$ cat src/rtl/serial_prog_loader.sv
// Framed byte-stream program loader (SYNC, START, COUNT, payload [, CHK with SERIAL_PROG_LOADER_CHECKSUM_EN]) driving a RAM write port.
// Latency: payload byte -> ram_we one cycle later; no backpressure, every rx_valid byte is consumed.
module serial_prog_loader #(
  parameter int                    ADDR_WIDTH = 4,
  parameter int                    DATA_WIDTH = 8,
  parameter logic [DATA_WIDTH-1:0] SYNC_BYTE  = 8'hA5
) (
  input  logic                  clk,
  input  logic                  reset,
  input  logic [DATA_WIDTH-1:0] rx_data,
  input  logic                  rx_valid,
  output logic                  ram_we,
  output logic [ADDR_WIDTH-1:0] ram_addr,
  output logic [DATA_WIDTH-1:0] ram_wdata,
  output logic                  cpu_hold,
  output logic                  busy,
  output logic                  load_done,
  output logic                  load_error
);

  localparam int DEPTH = 2 ** ADDR_WIDTH;
  localparam int CW    = DATA_WIDTH + 1;

  typedef enum logic [2:0] {
    ST_IDLE,
    ST_START,
    ST_COUNT,
    ST_DATA,
    ST_CHK
  } state_t;

  state_t                state_q;
  logic [ADDR_WIDTH-1:0] start_q;
  logic [ADDR_WIDTH:0]   cnt_q;
  logic [ADDR_WIDTH-1:0] idx_q;
  logic                  ram_we_q;
  logic [ADDR_WIDTH-1:0] ram_addr_q;
  logic [DATA_WIDTH-1:0] ram_wdata_q;
  logic                  cpu_hold_q;
  logic                  busy_q;
  logic                  load_done_q;
  logic                  load_error_q;
`ifdef SERIAL_PROG_LOADER_CHECKSUM_EN
  logic [DATA_WIDTH-1:0] sum_q;
  logic [DATA_WIDTH-1:0] chk_total_d;
`endif

  logic [CW-1:0]         span_end_d;
  logic                  start_bad_d;
  logic                  count_bad_d;
  logic                  last_byte_d;
  logic [ADDR_WIDTH-1:0] wr_addr_d;

  // Range check on the whole frame up front, so the write address can never wrap.
  always_comb begin
    span_end_d  = CW'(start_q) + {1'b0, rx_data};
    start_bad_d = |rx_data[DATA_WIDTH-1:ADDR_WIDTH];
    count_bad_d = (rx_data == '0) || (span_end_d > CW'(DEPTH));
    last_byte_d = (({1'b0, idx_q} + {{ADDR_WIDTH{1'b0}}, 1'b1}) == cnt_q);
    wr_addr_d   = start_q + idx_q;
  end

`ifdef SERIAL_PROG_LOADER_CHECKSUM_EN
  assign chk_total_d = sum_q + rx_data;
`endif

  always_ff @(posedge clk) begin
    if (reset) begin
      state_q      <= ST_IDLE;
      start_q      <= '0;
      cnt_q        <= '0;
      idx_q        <= '0;
      ram_we_q     <= 1'b0;
      ram_addr_q   <= '0;
      ram_wdata_q  <= '0;
      cpu_hold_q   <= 1'b0;
      busy_q       <= 1'b0;
      load_done_q  <= 1'b0;
      load_error_q <= 1'b0;
`ifdef SERIAL_PROG_LOADER_CHECKSUM_EN
      sum_q        <= '0;
`endif
    end else begin
      ram_we_q    <= 1'b0;
      load_done_q <= 1'b0;
      if (rx_valid) begin
        case (state_q)
          ST_IDLE: begin
            if (rx_data == SYNC_BYTE) begin
              state_q      <= ST_START;
              busy_q       <= 1'b1;
              cpu_hold_q   <= 1'b1;
              load_error_q <= 1'b0;
            end
          end
          ST_START: begin
            if (start_bad_d) begin
              state_q      <= ST_IDLE;
              busy_q       <= 1'b0;
              load_error_q <= 1'b1;
            end else begin
              start_q <= rx_data[ADDR_WIDTH-1:0];
              state_q <= ST_COUNT;
            end
          end
          ST_COUNT: begin
            if (count_bad_d) begin
              state_q      <= ST_IDLE;
              busy_q       <= 1'b0;
              load_error_q <= 1'b1;
            end else begin
              cnt_q   <= rx_data[ADDR_WIDTH:0];
              idx_q   <= '0;
              state_q <= ST_DATA;
`ifdef SERIAL_PROG_LOADER_CHECKSUM_EN
              sum_q   <= '0;
`endif
            end
          end
          ST_DATA: begin
            // SYNC_BYTE inside the payload is ordinary data.
            ram_we_q    <= 1'b1;
            ram_addr_q  <= wr_addr_d;
            ram_wdata_q <= rx_data;
            idx_q       <= idx_q + 1'b1;
`ifdef SERIAL_PROG_LOADER_CHECKSUM_EN
            sum_q       <= sum_q + rx_data;
            if (last_byte_d) begin
              state_q <= ST_CHK;
            end
`else
            if (last_byte_d) begin
              state_q     <= ST_IDLE;
              busy_q      <= 1'b0;
              load_done_q <= 1'b1;
              cpu_hold_q  <= 1'b0;
            end
`endif
          end
`ifdef SERIAL_PROG_LOADER_CHECKSUM_EN
          ST_CHK: begin
            state_q <= ST_IDLE;
            busy_q  <= 1'b0;
            if (chk_total_d == '0) begin
              load_done_q <= 1'b1;
              cpu_hold_q  <= 1'b0;
            end else begin
              load_error_q <= 1'b1;
            end
          end
`endif
          default: begin
            state_q <= ST_IDLE;
            busy_q  <= 1'b0;
          end
        endcase
      end
    end
  end

  assign ram_we     = ram_we_q;
  assign ram_addr   = ram_addr_q;
  assign ram_wdata  = ram_wdata_q;
  assign cpu_hold   = cpu_hold_q;
  assign busy       = busy_q;
  assign load_done  = load_done_q;
  assign load_error = load_error_q;

endmodule

$ cat config.mk
export PLATFORM = ihp-sg13g2
export DESIGN_NAME = serial_prog_loader
export DESIGN_NICKNAME = d
export VERILOG_FILES = /design/src/rtl/serial_prog_loader.sv
export SDC_FILE = /design/constraint.sdc
export NUM_CORES = 1
export LEC_CHECK = 0
export BUFFER_PORTS_ARGS = -buffer_cell sg13g2_buf_4
export CORE_MARGIN = 30
export CORE_UTILIZATION = 45
export DETAILED_ROUTE_END_ITERATION = 10
export PLACE_DENSITY = 0.66
export SLEW_MARGIN = 10
export SYNTH_ARGS = -nofsm -noshare
export SYNTH_HDL_FRONTEND = slang
export SYNTH_SLANG_ARGS = --single-unit
$ cat constraint.sdc
create_clock -name clk -period 1.5 [get_ports clk]
set_clock_uncertainty 0.15 [all_clocks]
set_input_delay 0.3 -clock clk [delete_from_list [all_inputs] [get_ports clk]]
set_output_delay 0.3 -clock clk [all_outputs]
set_load 0.01 [all_outputs]
$ cat ihp-sg13g2_excerpts/config.mk
# Excerpt of ihp-sg13g2/config.mk
# A value set with ?= is a default, which the design's own settings replace.
export DONT_USE_CELLS += \
sg13g2_lgcp_1 \
sg13g2_sighold \
sg13g2_slgcp_1 \
sg13g2_dfrbp_2
export MIN_ROUTING_LAYER    ?= Metal2
export MAX_ROUTING_LAYER    ?= Metal5
$ cat ihp-sg13g2_excerpts/tech.lef
# Excerpt of ihp-sg13g2/lef/sg13g2_tech.lef
LAYER Metal2
  TYPE ROUTING ;
  DIRECTION VERTICAL ;
  PITCH 0.48 ;
  WIDTH 0.20 ;
END Metal2
LAYER Metal3
  TYPE ROUTING ;
  DIRECTION HORIZONTAL ;
  PITCH 0.42 ;
  WIDTH 0.20 ;
END Metal3
LAYER Metal4
  TYPE ROUTING ;
  DIRECTION VERTICAL ;
  PITCH 0.48 ;
  WIDTH 0.20 ;
END Metal4
LAYER Metal5
  TYPE ROUTING ;
  DIRECTION HORIZONTAL ;
  PITCH 0.42 ;
  WIDTH 0.20 ;
END Metal5
# Excerpt of ihp-sg13g2/lef/sg13g2_stdcell.lef
SITE CoreSite
  CLASS CORE ;
  SIZE 0.48 BY 3.78 ;
END CoreSite
$ cat ihp-sg13g2_excerpts/setRC.tcl
# Excerpt of ihp-sg13g2/setRC.tcl
# Resistance in kohm and capacitance in pF, per um of wire. Final timing uses extracted values instead.
set_layer_rc -layer Metal2 -resistance 2.53519E-03 -capacitance 1.69121E-04
set_layer_rc -layer Metal3 -resistance 1.54329E-03 -capacitance 1.82832E-04
set_layer_rc -layer Metal4 -resistance 6.31424E-04 -capacitance 1.66454E-04
set_layer_rc -layer Metal5 -resistance 6.84051E-04 -capacitance 8.57431E-05
set_wire_rc -signal -resistance 2.07259E-03 -capacitance 1.73072E-04
set_wire_rc -clock -resistance 2.48603E-03 -capacitance 1.44812E-04
$ cat ihp-sg13g2_excerpts/cells.lib
/* Excerpt of the cell library that the flow read, with its values unchanged. Cells: for some kinds
   of gate, the type with the most instances after synthesis of the first run. It also covers part
   of the worst setup path after layout of the first run. Delay tables are given for some arcs of
   that path. The other tables are samples, cut to their first index points. Everything else is left
   out. */
/* ihp-sg13g2/lib/sg13g2_stdcell_typ_1p20V_25C.lib */
library (sg13g2_stdcell_typ_1p20V_25C) {
  delay_model : table_lookup;
  capacitive_load_unit (1,pf);
  leakage_power_unit : "1pW";
  time_unit : "1ns";
  voltage_unit : "1V";
  nom_temperature : 25;
  nom_voltage : 1.2;
  operating_conditions (sg13g2_stdcell_typ_1p20V_25C) {
    process : 1;
    temperature : 25;
    voltage : 1.2;
  }
  lu_table_template (TIMING_DELAY_7x7ds1) {
    variable_1 : input_net_transition;
    variable_2 : total_output_net_capacitance;
  }
  power_lut_template (passive_POWER_7x1ds1) {
    variable_1 : input_transition_time;
  }
  cell (sg13g2_a21oi_1) {
    area : 9.072;
    cell_leakage_power : 114.477;
    pin (Y) {
      direction : "output";
      function : "!((A1*A2)+B1)";
    }
    pin (A1) {
      direction : "input";
      capacitance : 0.00301392;
    }
    pin (A2) {
      direction : "input";
      capacitance : 0.00304949;
    }
    pin (B1) {
      direction : "input";
      capacitance : 0.00287829;
    }
  }
  cell (sg13g2_buf_1) {
    area : 7.2576;
    pin (X) {
      direction : "output";
      function : "A";
      timing () {
        related_pin : "A";
        timing_sense : positive_unate;
        timing_type : combinational;
        cell_rise (TIMING_DELAY_7x7ds1) {
          index_1 ("0.0186, 0.0966, 0.174, 0.3294, 0.6408, 1.263, 2.5074");
          index_2 ("0.001, 0.0234, 0.039, 0.0648, 0.108, 0.18, 0.3");
          values ( \
            "0.0497009, 0.115315, 0.158891, 0.230819, 0.350969, 0.551218, 0.884669", \
            "0.0829743, 0.149228, 0.192875, 0.26469, 0.385024, 0.585176, 0.91895", \
            "0.103788, 0.170779, 0.214343, 0.286279, 0.406452, 0.606907, 0.940268", \
            "0.132908, 0.202704, 0.246186, 0.317797, 0.437829, 0.63809, 0.971759", \
            "0.172056, 0.249008, 0.292117, 0.363637, 0.483223, 0.683356, 1.01661", \
            "0.224761, 0.315172, 0.358203, 0.429152, 0.5489, 0.747993, 1.08054", \
            "0.295565, 0.406667, 0.45348, 0.525325, 0.64542, 0.845755, 1.1786" \
          );
        }
      }
    }
    pin (A) {
      direction : "input";
      capacitance : 0.00226339;
    }
  }
  cell (sg13g2_dfrbpq_1) {
    area : 48.9888;
    cell_leakage_power : 510.516;
    pin (Q) {
      direction : "output";
      function : "IQ";
    }
    pin (CLK) {
      direction : "input";
      capacitance : 0.00276968;
      internal_power () {
        rise_power (passive_POWER_7x1ds1) {
          index_1 ("0.0186, 0.0966, 0.174");
          values ( \
            "0.0110468, 0.0106605, 0.0106869" \
          );
        }
      }
    }
    pin (D) {
      direction : "input";
      capacitance : 0.00141962;
    }
    pin (RESET_B) {
      direction : "input";
      capacitance : 0.00508666;
    }
    ff (IQ,IQN) {
      clear : "RESET_B'";
      clocked_on : "CLK";
      next_state : "D";
    }
  }
  cell (sg13g2_nand2_1) {
    area : 7.2576;
    cell_leakage_power : 81.2456;
    pin (Y) {
      direction : "output";
      function : "!(A*B)";
    }
    pin (A) {
      direction : "input";
      capacitance : 0.00288593;
    }
    pin (B) {
      direction : "input";
      capacitance : 0.00297812;
    }
  }
  cell (sg13g2_nor2_1) {
    area : 7.2576;
    pin (Y) {
      direction : "output";
      function : "!(A+B)";
      timing () {
        related_pin : "A";
        timing_sense : negative_unate;
        timing_type : combinational;
        cell_fall (TIMING_DELAY_7x7ds1) {
          index_1 ("0.0186, 0.0966, 0.174, 0.3294, 0.6408, 1.263, 2.5074");
          index_2 ("0.001, 0.0234, 0.039, 0.0648, 0.108, 0.18, 0.3");
          values ( \
            "0.025147, 0.0766595, 0.111257, 0.168277, 0.263659, 0.422567, 0.687349", \
            "0.0514367, 0.123247, 0.160424, 0.218452, 0.313842, 0.472716, 0.7375", \
            "0.0665129, 0.158645, 0.202051, 0.265063, 0.362905, 0.521918, 0.786488", \
            "0.0866908, 0.21205, 0.267323, 0.343777, 0.45335, 0.618683, 0.883989", \
            "0.113926, 0.290583, 0.365769, 0.466, 0.602317, 0.793894, 1.07699", \
            "0.148626, 0.400171, 0.507214, 0.64446, 0.829718, 1.07396, 1.41199", \
            "0.191444, 0.541828, 0.697173, 0.897456, 1.15292, 1.49153, 1.93182" \
          );
        }
      }
    }
    pin (A) {
      direction : "input";
      capacitance : 0.00304068;
    }
    pin (B) {
      direction : "input";
      capacitance : 0.00291906;
    }
  }
  cell (sg13g2_o21ai_1) {
    area : 9.072;
    pin (Y) {
      direction : "output";
      function : "!((A1+A2)*B1)";
      timing () {
        related_pin : "A2";
        timing_sense : negative_unate;
        timing_type : combinational;
        cell_fall (TIMING_DELAY_7x7ds1) {
          index_1 ("0.0186, 0.0966, 0.174, 0.3294, 0.6408, 1.263, 2.5074");
          index_2 ("0.001, 0.0234, 0.039, 0.0648, 0.108, 0.18, 0.3");
          values ( \
            "0.0393224, 0.133673, 0.19786, 0.304057, 0.481726, 0.777599, 1.27088", \
            "0.0625656, 0.168741, 0.233757, 0.340186, 0.518086, 0.81456, 1.30742", \
            "0.0752713, 0.197652, 0.26575, 0.373535, 0.551716, 0.848064, 1.34173", \
            "0.0903018, 0.244209, 0.320506, 0.435625, 0.617644, 0.914489, 1.40805", \
            "0.105905, 0.314431, 0.408094, 0.540585, 0.739224, 1.04678, 1.54334", \
            "0.119384, 0.412472, 0.536391, 0.703169, 0.938571, 1.28172, 1.80436", \
            "0.127418, 0.532428, 0.707497, 0.935265, 1.23622, 1.65535, 2.25106" \
          );
        }
      }
    }
    pin (A1) {
      direction : "input";
      capacitance : 0.00337155;
    }
    pin (A2) {
      direction : "input";
      capacitance : 0.0033406;
    }
    pin (B1) {
      direction : "input";
      capacitance : 0.00320963;
    }
  }
}
* Word-level counts from Yosys, hierarchy flattened
Index checks and enable logic that the tools add are counted.
** Storage, ports and cells
- Output and inout bits :: 17
- Bits in registers :: 33
** Operators by class
- Reductions and logical operators :: 17
- Multiplexer cells :: 19
- Order comparisons :: 1
- Equal/unequal tests :: 10
- Bitwise logic cells :: 4
- $add $sub $neg :: 4
** Operators with widths (count)
- $pmux 3 s4 :: 1
- $reduce_and 3->1 :: 4
- $ne 2x2->1 const B :: 5
- $reduce_and 5->1 :: 2
- $add 4x8->9 :: 1
- $gt 9x5->1 const B :: 1
- $mux 1 :: 9
- $eq 8x8->1 const B :: 1
- $logic_not 8->1 :: 1
- $pmux 4 s2 :: 1
- $eq 3x2->1 const B :: 2
- $mux 3 :: 2
- $add 4x1->5 const B :: 1
- $eq 5x5->1 :: 1
- $add 4x1->4 const B :: 1
- $add 4x4->4 :: 1
- $mux 2 :: 2
- $mux 4 :: 1
- $not 1->1 :: 4
- $pmux 1 s4 :: 1
- $reduce_and 4->1 :: 1
- $reduce_bool 2->1 :: 2
- $reduce_or 4->1 :: 1
- $eq 3x1->1 const B :: 1
- 8 further kinds :: 8

* Logic depth before layout (Yosys ltp)
Gate-level depths: netlist of the first run.
- Depth after elaboration :: 5
- Depth in mapped cells :: 7

* Least setup slack after synthesis of the first run
OpenSTA, ideal clock, no wires.
- Kind :: input port to flip-flop
- Start point :: input rx_data[1]
- End point :: register cnt_q[0]
- Setup time :: 117 ps
- Setup slack :: 110 ps
- Arrival :: 1124 ps
- Stages on the path :: 7
- Cell sequence :: nor4_1 -> nor3_1 -> nor4_2 -> nand3_1 -> buf_4 -> mux2_1 -> and2_1
** On the way
- Cells in the longest elaborated chain, start to end :: 5
- Elaborated cells between the ends (all ways) :: 6
- Those cells by class :: add/sub: 1; order compare: 1; bitwise: 1; reduce/logical: 3
** Ends and longest elaborated chain
- start: declaration :: RTL line 10 : input logic [DATA_WIDTH-1:0] rx_data,
- $add 4x8->9 :: RTL line 56 : span_end_d = CW'(start_q) + {1'b0, rx_data};
- $gt 9x5->1 :: RTL line 58 : count_bad_d = (rx_data == '0) || (span_end_d > CW'(DEPTH));
- $logic_or 1x1->1 (*) :: RTL line 58
- $not 1->1 (no line) (*)
- $reduce_and 3->1 (no line) (*)
- end signal: assignment :: RTL line 112 : cnt_q <= rx_data[ADDR_WIDTH:0];
- end: declaration :: RTL line 34 : logic [ADDR_WIDTH:0] cnt_q;
Every way passes the cells marked *; elsewhere a longest branch is shown, timed or not.
A chain may end at the register's enable or synchronous reset.

* Final worst setup path of the first run
- Start point :: register idx_q[0]
- End point :: register state_q[1]
** On the way
- Cells in the longest elaborated chain, start to end :: 4
** Ends and longest elaborated chain
- start: declaration :: RTL line 35 : logic [ADDR_WIDTH-1:0] idx_q;
- start signal: assignment :: RTL line 125 : idx_q <= idx_q + 1'b1;
- $add 4x1->5 :: RTL line 59 : last_byte_d = (({1'b0, idx_q} + {{ADDR_WIDTH{1'b0}}, 1'b1}) == cnt_q);
- $eq 5x5->1 :: RTL line 59
- $ne 2x2->1 (no line)
- $reduce_and 3->1 (no line)
- end signal: assignment :: RTL line 69 : state_q <= ST_IDLE;
- end signal: assignment :: RTL line 90 : state_q <= ST_START;
- end signal: assignment :: RTL line 98 : state_q <= ST_IDLE;
- end: declaration :: RTL line 32 : state_t state_q;
No other way between the ends.

* The excerpt's cells in the synthesized netlist of the first run
** Cells by type
- nand2_1 :: count 41, total area 297.6 um^2
- dfrbpq_1 :: count 32, total area 1567.6 um^2
- a21oi_1 :: count 27, total area 244.9 um^2
- nor2_1 :: count 19, total area 137.9 um^2
- o21ai_1 :: count 10, total area 90.7 um^2
- buf_1 :: count 4, total area 29.0 um^2
- other types (25) :: count 82, total area 965.2 um^2
- all cells :: count 215, total area 3333.0 um^2

* Slew, load and delay along the final worst setup path of the first run
Loads are pin plus wire capacitance. Wire resistance can move a delay away from a plain table lookup.
** Launch
- Kind :: flip-flop to flip-flop
- Clock arrival at the launching flip-flop :: 0.2281 ns
** Arcs
- dfrbpq_1 :: pins CLK to Q, edges rise to rise, wire delay to the input 0.0000 ns, slew at the input 0.0434 ns, load capacitance 0.0151 pF, arc delay 0.2094 ns
- buf_1 :: pins A to X, edges rise to rise, wire delay to the input 0.0002 ns, slew at the input 0.0696 ns, load capacitance 0.0309 pF, arc delay 0.1584 ns
- nor2_1 :: pins B to Y, edges rise to fall, wire delay to the input 0.0002 ns, slew at the input 0.1318 ns, load capacitance 0.0039 pF, arc delay 0.0596 ns
- a22oi_1 :: pins A2 to Y, edges fall to rise, wire delay to the input 0.0000 ns, slew at the input 0.0396 ns, load capacitance 0.0038 pF, arc delay 0.0860 ns
- nor2_1 :: pins A to Y, edges rise to fall, wire delay to the input 0.0000 ns, slew at the input 0.0748 ns, load capacitance 0.0042 pF, arc delay 0.0535 ns
- o21ai_1 :: pins A1 to Y, edges fall to rise, wire delay to the input 0.0000 ns, slew at the input 0.0341 ns, load capacitance 0.0200 pF, arc delay 0.2062 ns
- buf_1 :: pins A to X, edges rise to rise, wire delay to the input 0.0003 ns, slew at the input 0.2250 ns, load capacitance 0.0087 pF, arc delay 0.1367 ns
- o21ai_1 :: pins A2 to Y, edges rise to fall, wire delay to the input 0.0001 ns, slew at the input 0.0500 ns, load capacitance 0.0049 pF, arc delay 0.0659 ns
- a221oi_1 :: pins B2 to Y, edges fall to rise, wire delay to the input 0.0000 ns, slew at the input 0.0567 ns, load capacitance 0.0034 pF, arc delay 0.1428 ns
** End of the path
- Arrival :: 1.3474 ns
- Required time :: 1.4321 ns
- Setup slack :: 0.0847 ns

==> results of run 1 <==
## cells by family (layout without fill, tap and decap cells)
kind of cell	after synthesis	count (layout)	synth area share, %
muxes	6	6	3.27
DFF	32	32	47.0
AOI/OAI and AO/OA	47	47	14.2
and+or+nand+nor	105	105	27.3
buffers and inverters	16	84	4.57
other	1	32	0.218
xor gates and xnor gates	8	8	3.48
## cell type report
type	count	area [um^2]	share of cell area (%)
multi-input cells	166	1620	37.7
flip-flops and latches	32	1570	36.5
repair buffers	68	704	16.4
tie cells	32	232	5.41
clock buffers	9	131	3.04
inverters	7	38.1	0.888
## per-stage QoR
| stage | power, uW | setup TNS, ns | utilization (%) | setup slack [ns] |
|---|---|---|---|---|
| 4_1_cts | 1700 | 0 | 60.0 | 0.0836 |
| 5_1_grt | 1750 | -0.0189 | 60.4 | -0.0183 |
| 6_report | 1690 | 0 | 60.4 | 0.0847 |
| 3_5_place_dp | 1280 | -0.0882 | 58.2 | -0.0578 |
| 3_3_place_gp | 1280 | -0.0881 | 58.2 | -0.0168 |
| 2_1_floorplan | 1230 | 0 | - | 0.110 |
## registers in the layout, indices dropped and copies added (netlist names)
signal	flops
ram_wdata	8
ram_we	1
start_q	4
busy	1
load_done	1
cnt_q	5
idx_q	4
state_q	2
ram_addr	4
cpu_hold	1
load_error	1
## where the power goes
group | internal (uW) | switching (uW) | total, uW
clock network | 219 | 205 | 424
logic | 38.8 | 60.4 | 99.2
registers | 1160 | 5.25 | 1170
## how the worst max path moves through the flow
| stage | startpoint | to | slack [ns] | depth (start not counted) |
|---|---|---|---|---|
| global placement | rx_data[1] | cnt_q[4] | -0.02 | 9 |
| floorplan | rx_data[1] | cnt_q[0] | 0.11 | 7 |
| CTS | idx_q[0] | state_q[1] | 0.08 | 8 |
| finish | idx_q[0] | state_q[1] | 0.08 | 8 |
| detailed placement | rx_data[1] | state_q[1] | -0.06 | 8 |
| global route | idx_q[0] | state_q[1] | -0.02 | 8 |
## metal layers
| metal | share of wire (%) | track usage (%) | vias up |
|---|---|---|---|
| Metal2 | 54 | 11.9 | 768 |
| Metal5 | 0 | 0 | - |
| Metal4 | 3.7 | 0 | 0 |
| Metal3 | 43 | 7.10 | 36 |
| Metal1 | - | - | 941 |
## what timing repair did
item,CTS,global route
setup buffers,0,2
resized for setup,0,2
endpoints found under the setup margin,0,3
## layout by cell type, fill, tap and decap left out, types with 4 or more instances in the layout
cell type	synthesis	layout
nand2_1	41	41
buf_1	4	39
buf_4	2	38
dfrbpq_1	32	32
tiehi	1	32
a21oi_1	27	27
nor2_1	19	19
o21ai_1	10	10
and2_1	8	8
nand3_1	8	8
inv_1	7	7
a221oi_1	6	6
nor3_1	6	6
mux2_1	6	6
xnor2_1	5	5
nor4_1	5	4
==> flow_summary.json, run 1 <==
{
  "synth_top_area_share_pct": 47.0,
  "ys_seq_elements": 32,
  "die-area_um2": 21300,
  "hold_buffers": 0,
  "period_needed_ns": 1.42,
  "max-cap-violations": 0,
  "ant_nets": 0,
  "stdcell_count": 314,
  "final_cell_area_um2": 4290,
  "ys_top_cells_by_area": "dfrbpq_1 (47%), nand2_1 (8.9%), a21oi_1 (7.3%), nor2_1 (4.1%), mux2_1 (3.3%)",
  "wl_metal4_um": 256,
  "yosysSeqAreaShare_pct": 47.0,
  "via_count": 1745,
  "wirelength_metal2_um": 3740,
  "crit_fanout": 7,
  "drive_gt1_share_pct": 13.7,
  "antenna_found_initial": 0,
  "final_hold_viol_count": 0,
  "drc": 0,
  "drtIter0Drc": 98,
  "critPathTopFamily": "compound AO/OA/AOI/OAI gates",
  "tightestPinTransition_ns": 0.234,
  "nets": 327,
  "area_growth_pct": 28.7,
  "r2r_end": "state_q[1]",
  "r2r_start": "idx_q[0]",
  "wl_metal3_um": 2960,
  "endpoint_kind": "register",
  "clkTransAtPathRegs_ns": 0.04,
  "dpl_cell_area_um2": 4130,
  "setup_viol": 0,
  "hold_path_class": "input port to register",
  "firstDrtPassIters": 4,
  "hold_depth": 2,
  "grt.total_usage_pct": 4.62,
  "diodes": 0,
  "path_class": "register to register",
  "netlist_area_um2": 3330,
  "hold_path.startpoint": "reset",
  "drv_slew": 0,
  "synth_common_cells": "nand2_1 (41), dfrbpq_1 (32), a21oi_1 (27)",
  "grt.overflow.total": 0,
  "syn_area_per_cell_um2": 15.5,
  "ff2ff_path_depth": 8,
  "cp.arrival_ns": 1.35,
  "die_y_um": 146,
  "start_util_pct": 46.9,
  "ys_warn_count": 1,
  "clk_latency_ns": 0.23,
  "vias_per_cell": 5.56,
  "post-dp-hpwl_um": 5600,
  "worstPathBufferInverterCount": 2,
  "p_per_area_nw_per_um2": 395,
  "cts_sinks": 32,
  "synth_top_area_cell": "dfrbpq_1",
  "grt_pass1_wl_um": 11000,
  "slowest_delay_ns": 0.21,
  "p_leak_uw": 0.190,
  "yosysUniqueCellTypes": 31,
  "routed_wl_um": 6960,
  "die_w_um": 146,
  "synthCells": 215,
  "gp_congestion": 0.498,
  "drv_fanout": 0,
  "outcome": "completed",
  "yosysMostFrequentCell": "nand2_1",
  "htree_num_levels": 3,
  "dp_cells": 303,
  "num_rows": 22,
  "taps": 0,
  "io_pins": 28,
  "crit_path_cell_trace": "buf_1, nor2_1, a22oi_1, nor2_1, o21ai_1, buf_1, o21ai_1, a221oi_1",
  "wl_per_cell_um": 22.2,
  "fmax_ghz": 0.707,
  "cts_tree": "built",
  "crit_path_start_kind": "register",
  "clk_path_buf_depth": 2,
  "r2r_slack_ns": 0.08,
  "cts_root_buffer": "buf_4",
  "whs_ns": 0.0623,
  "hold_end": "start_q[2]",
  "cp_slowest_cell": "dfrbpq_1",
  "port_buffers": 27,
  "n_fill_cell": 413,
  "finalCritPeriodShare_pct": 94.4,
  "required_ns": 1.43,
  "numCtsBuffers": 9,
  "worst_ir_drop_vdd_mv": 2.73,
  "relSlewSlack_pct": 90.7,
  "grt_pass1_vias": 1738,
  "coreArea_um2": 7110,
  "grt_max_degree": 9,
  "synth_top_flop_cell": "dfrbpq_1"
}
Note: power is estimated with default switching activity, not from simulation.
==> run 2, diff against run 1 <==
--- a/config.mk
+++ b/config.mk
@@ -8,6 +8,7 @@
 export BUFFER_PORTS_ARGS = -buffer_cell sg13g2_buf_4
 export CORE_MARGIN = 30
 export CORE_UTILIZATION = 45
+export CTS_CLUSTER_DIAMETER = 30
 export DETAILED_ROUTE_END_ITERATION = 10
 export PLACE_DENSITY = 0.66
 export SLEW_MARGIN = 10
==> constraint.sdc (replaced) <==
create_clock -name clk -period 1.5 [get_ports clk]
set_clock_uncertainty 0.15 [all_clocks]
set_input_delay 0.225 -clock clk [delete_from_list [all_inputs] [get_ports clk]]
set_output_delay 0.225 -clock clk [all_outputs]
set_load 0.01 [all_outputs]
==> run 2 against run 1 <==
  * Clock-buffer cell count stayed put
  * Register-to-register slack better by 0.04 ns
  * Die area stayed put
  * Core utilization is 0.79 points lower
  * Global-route usage is 0.16 points higher
  * Sequential cell count stayed put
  * Critical path type unchanged
  * Final cell count is 2.2% lower
  * Worst hold slack worse by 0.032 ns
  * Worst setup slack better by 0.041 ns
  * First-iteration DRC count is 23% lower
  * Via count is 1.1% lower
==> flow_summary.json, run 2 (synthesis results as in run 1) <==
{
  "outcome": "completed",
  "required_ns": 1.46,
  "wl_per_cell_um": 23.4,
  "hold_path.startpoint": "rx_data[6]",
  "whs_ns": 0.0306,
  "tightestPinTransition_ns": 0.271,
  "totalPowerFinal_uw": 1700,
  "setup_ws_ns": 0.125,
  "die_w_um": 146,
  "clk_path_buf_depth": 2,
  "setup_viol": 0,
  "die-area_um2": 21300,
  "drive_gt1_share_pct": 14.0,
  "clkTransAtPathRegs_ns": 0.04,
  "layout_common_cells": "nand2_1 (41), buf_4 (37), dfrbpq_1 (32), tiehi (32), buf_1 (30)",
  "clk_latency_ns": 0.23,
  "drv_fanout": 0,
  "cts_tree": "built",
  "num_rows": 22,
  "cts_sinks": 32,
  "endpoint_kind": "register",
  "largest_reg_flops": 8,
  "area_growth_pct": 27.1,
  "taps": 0,
  "rsz0062_at_grt": "no",
  "start_util_pct": 46.9,
  "p_leak_uw": 0.195,
  "crit_path_cell_trace": "nand3_1, and2_1, o21ai_1, o21ai_1, buf_2, a221oi_1, nor2_1",
  "drc": 0,
  "grt_pass1_wl_um": 11300,
  "max-cap-violations": 0,
  "finalCritPeriodShare_pct": 91.6,
  "cts_root_buffer": "buf_4",
  "cp.arrival_ns": 1.34,
  "final_common_cell": "nand2_1",
  "grt.overflow.total": 0,
  "hold_path_class": "input port to register",
  "p_per_area_nw_per_um2": 401,
  "htree_num_levels": 3,
  "final_hold_viol_count": 0,
  "grt_max_degree": 9,
  "port_buffers": 27,
  "r2r_start": "idx_q[2]",
  "firstDrtPassIters": 4,
  "via_count": 1725,
  "period_needed_ns": 1.37,
  "post-place-ws_ns": -0.0349,
  "crit_fanout": 5,
  "post-dp-hpwl_um": 5680,
  "slowest_delay_ns": 0.22,
  "worst_ir_drop_vdd_mv": 3.75,
  "nets": 320,
  "diodes": 0,
  "grt_pass1_vias": 1770,
  "crit_start": "idx_q[2]",
  "routed_wl_um": 7180,
  "vias_per_cell": 5.62,
  "grt.total_usage_pct": 4.78,
  "relSlewSlack_pct": 89.2,
  "crit_path_start_kind": "register",
  "drv_slew": 0,
  "die_y_um": 146,
  "fmax_ghz": 0.727,
  "path_class": "register to register",
  "cp_slowest_cell": "dfrbpq_1",
  "gp_congestion": 0.497,
  "antenna_found_initial": 0,
  "drtIter0Drc": 75,
  "io_pins": 28,
  "numCtsBuffers": 9,
  "path_common_cell": "o21ai_1",
  "ant_nets": 0,
  "coreArea_um2": 7110
}
==> run 2: critical path: cells and delay by family (launching register included) <==
kind | cells | cell delay (ns)
buf+inv | 1 | 0.11
compound gates | 3 | 0.36
simple gates | 3 | 0.40
flops | 1 | 0.22
==> run 2: cell type report <==
class	instances	area (um^2)
multi-input combinational	166	1610
inverter	7	38.1
tie	32	232
sequential	32	1570
fill	409	2870
timing repair buffer	61	659
clock buffer	9	131
==> run 2: repair_timing <==
item                                   in CTS  in global routing
setup endpoints to repair                   0                  7
setup buffers                               0                  2
endpoints found under the hold margin       3                  0
hold buffers                                1                  0
gates resized for setup                     0                  1
==> run 2: power breakdown <==
group	total (uW)	internal (uW)	switching, uW
combinational	103	39.8	62.7
clock	427	219	207
sequential	1170	1160	3.17
==> run 2: metal layers <==
metal	routed length, um	vias up	global-route usage, %
Metal5	0	-	0
Metal4	210	0	0.104
Metal3	3100	35	7.43
Metal2	3870	771	12.1
Metal1	-	919	-
==> run 2: metrics by stage <==
stage          setup TNS, ns  std cells  util, %  area (um^2)
3_3_place_gp         -0.0836        295     57.2         4060
5_1_grt                    0        307     59.6         4230
6_report                   0        307     59.6         4230
3_5_place_dp          -0.157        295     57.2         4060
2_1_floorplan              0        246        -         3560
4_1_cts                    0        305     59.2         4210
==> run 2: path summary, 6_finish.rpt <==
path	to	slack [ns]	depth (start not counted)
worst min register to register	ram_addr[2]	0.15	2
worst max-delay path	busy	0.13	7
worst max register to register	busy	0.13	7
worst min-delay path	ram_wdata[6]	0.03	3
==> run 3, diff against run 2 <==
--- a/config.mk
+++ b/config.mk
@@ -6,11 +6,13 @@
 export NUM_CORES = 1
 export LEC_CHECK = 0
 export BUFFER_PORTS_ARGS = -buffer_cell sg13g2_buf_4
+export CAP_MARGIN = 10
 export CORE_MARGIN = 30
 export CORE_UTILIZATION = 45
 export CTS_CLUSTER_DIAMETER = 30
 export DETAILED_ROUTE_END_ITERATION = 10
 export PLACE_DENSITY = 0.66
+export RECOVER_POWER = 25
 export SLEW_MARGIN = 10
 export SYNTH_ARGS = -nofsm -noshare
 export SYNTH_HDL_FRONTEND = slang
==> run 3 against run 2 <==
  * Global-route usage did not move
  * Cell area fell by 1.7%
  * Routed wire length fell by 0.54%
  * Worst setup slack got worse by 0.00092 ns
  * Critical path depth did not move
  * Sequential share of layout area rose by 0.65 points
  * Non-clock buffer count did not move
  * Core utilization fell by 1.0 points
  * Via count rose by 0.23%
  * Clock power barely moved
  * Final cell count did not move
  * Critical path type unchanged
  * Largest power group unchanged
==> flow_summary.json, run 3 (synthesis results as in run 1) <==
{
  "clkTransAtPathRegs_ns": 0.04,
  "hold_depth": 3,
  "drtIter0Drc": 82,
  "num_rows": 22,
  "cts_root_buffer": "buf_4",
  "path_depth": 7,
  "drv_slew": 0,
  "finalCritPeriodShare_pct": 91.7,
  "slowest_delay_ns": 0.20,
  "path_class": "register to register",
  "dpl_cell_area_um2": 4060,
  "r2r_slack_ns": 0.12,
  "io_pins": 28,
  "p_leak_uw": 0.195,
  "cts_sinks": 32,
  "required_ns": 1.44,
  "crit_path_cell_trace": "nor4_1, nor3_1, nor4_2, buf_1, a21o_2, o21ai_1, a221oi_1",
  "drc": 0,
  "gp_congestion": 0.497,
  "relSlewSlack_pct": 89.5,
  "cp_slowest_cell": "dfrbpq_1",
  "grt_pass1_vias": 1770,
  "clk_latency_ns": 0.23,
  "setup_viol": 0,
  "antenna_found_initial": 0,
  "r2r_end": "state_q[1]",
  "max-cap-violations": 0,
  "stdcell_count": 307,
  "routed_wl_um": 7140,
  "hold_end": "ram_wdata[6]",
  "post-place-ws_ns": -0.0349,
  "tightestPinTransition_ns": 0.263,
  "endpoint_kind": "register",
  "crit_fanout": 4,
  "die-area_um2": 21300,
  "grt.total_usage_pct": 4.78,
  "die_y_um": 146,
  "rsz0062_at_grt": "no",
  "tns_ns": 0,
  "ff2ff_path_depth": 7,
  "hold_path_class": "input port to register",
  "wl_per_cell_um": 23.3,
  "htree_num_levels": 3,
  "dp_cells": 295,
  "coreArea_um2": 7110,
  "largest_reg_flops": 8,
  "outcome": "completed",
  "period_needed_ns": 1.38,
  "cts_tree": "built",
  "final_common_cell": "nand2_1",
  "firstDrtPassIters": 4,
  "fmax_ghz": 0.727,
  "clk_path_buf_depth": 2,
  "taps": 0,
  "hold_path.startpoint": "rx_data[6]",
  "port_buffers": 27,
  "grt_pass1_wl_um": 11300,
  "p_per_area_nw_per_um2": 407,
  "drv_fanout": 0,
  "final_hold_viol_count": 0,
  "worstPathBufferInverterCount": 1,
  "numCtsBuffers": 9,
  "layout_common_cells": "nand2_1 (41), buf_1 (40), dfrbpq_1 (32), tiehi (32), a21oi_1 (27)",
  "die_w_um": 146,
  "worst_ir_drop_vdd_mv": 3.85,
  "drive_gt1_share_pct": 10.1,
  "area_growth_pct": 24.9,
  "r2r_start": "start_q[1]",
  "grt_max_degree": 9,
  "setup_ws_ns": 0.124,
  "crit_path_start_kind": "register",
  "critPathTopFamily": "simple AND/OR/NAND/NOR gates",
  "via_count": 1729,
  "start_util_pct": 46.9,
  "ant_nets": 0,
  "post-dp-hpwl_um": 5680,
  "nets": 320,
  "diodes": 0,
  "cp.arrival_ns": 1.31,
  "vias_per_cell": 5.63,
  "grt.overflow.total": 0,
  "final_cell_area_um2": 4160
}
## run 3: per-stage QoR
stage	util [%]	hold WS (ns)	power (uW)
final	58.6	0.0303	1690
after global routing	58.6	0.0187	1750
after CTS	59.2	0.0300	1700
after detailed placement	57.2	0.140	1280
after global placement	57.2	0.137	1280
after floorplan	-	0.141	1230
## run 3: area by class of cell
type / instances / area, um^2
clock buffer: 9 / 131
fill: 419 / 2940
inverter: 7 / 38.1
multi-input combinational: 166 / 1610
sequential: 32 / 1570
tie: 32 / 232
timing repair buffer: 61 / 586
## run 3: report_power, final
group / switching, uW / internal (uW) / total [uW]
logic: 62.3 / 38.1 / 100
clock network: 205 / 219 / 424
registers: 2.97 / 1160 / 1170
## run 3: layer usage
layer	vias up	track usage (%)	wire (um)
Metal5	-	0	4
Metal4	2	0.104	278
Metal3	49	7.43	3080
Metal2	758	12.1	3780
Metal1	920	-	-
## run 3: repair_timing
action,CTS,global route
hold buffers,1,0
hold endpoints to repair,3,0
endpoints found under the setup margin,0,7
setup buffers,0,2
resized for setup,0,1
## run 3: worst max-delay path by stage
stage,startpoint,to,slack (ns)
floorplan,rx_data[1],cnt_q[0],0.18
global placement,rx_data[4],cnt_q[0],-0.02
detailed placement,rx_data[4],cnt_q[3],-0.03
CTS,start_q[1],cnt_q[3],0.04
global route,start_q[3],state_q[1],0.02
finish,start_q[1],state_q[1],0.12
## run 3: worst register-to-register path, stage delays in order, from the launching register on
cell and delay [ns]:
dfrbpq_1 0.20, nor4_1 0.16, nor3_1 0.09, nor4_2 0.15, buf_1 0.12, a21o_2 0.14
o21ai_1 0.07, a221oi_1 0.15
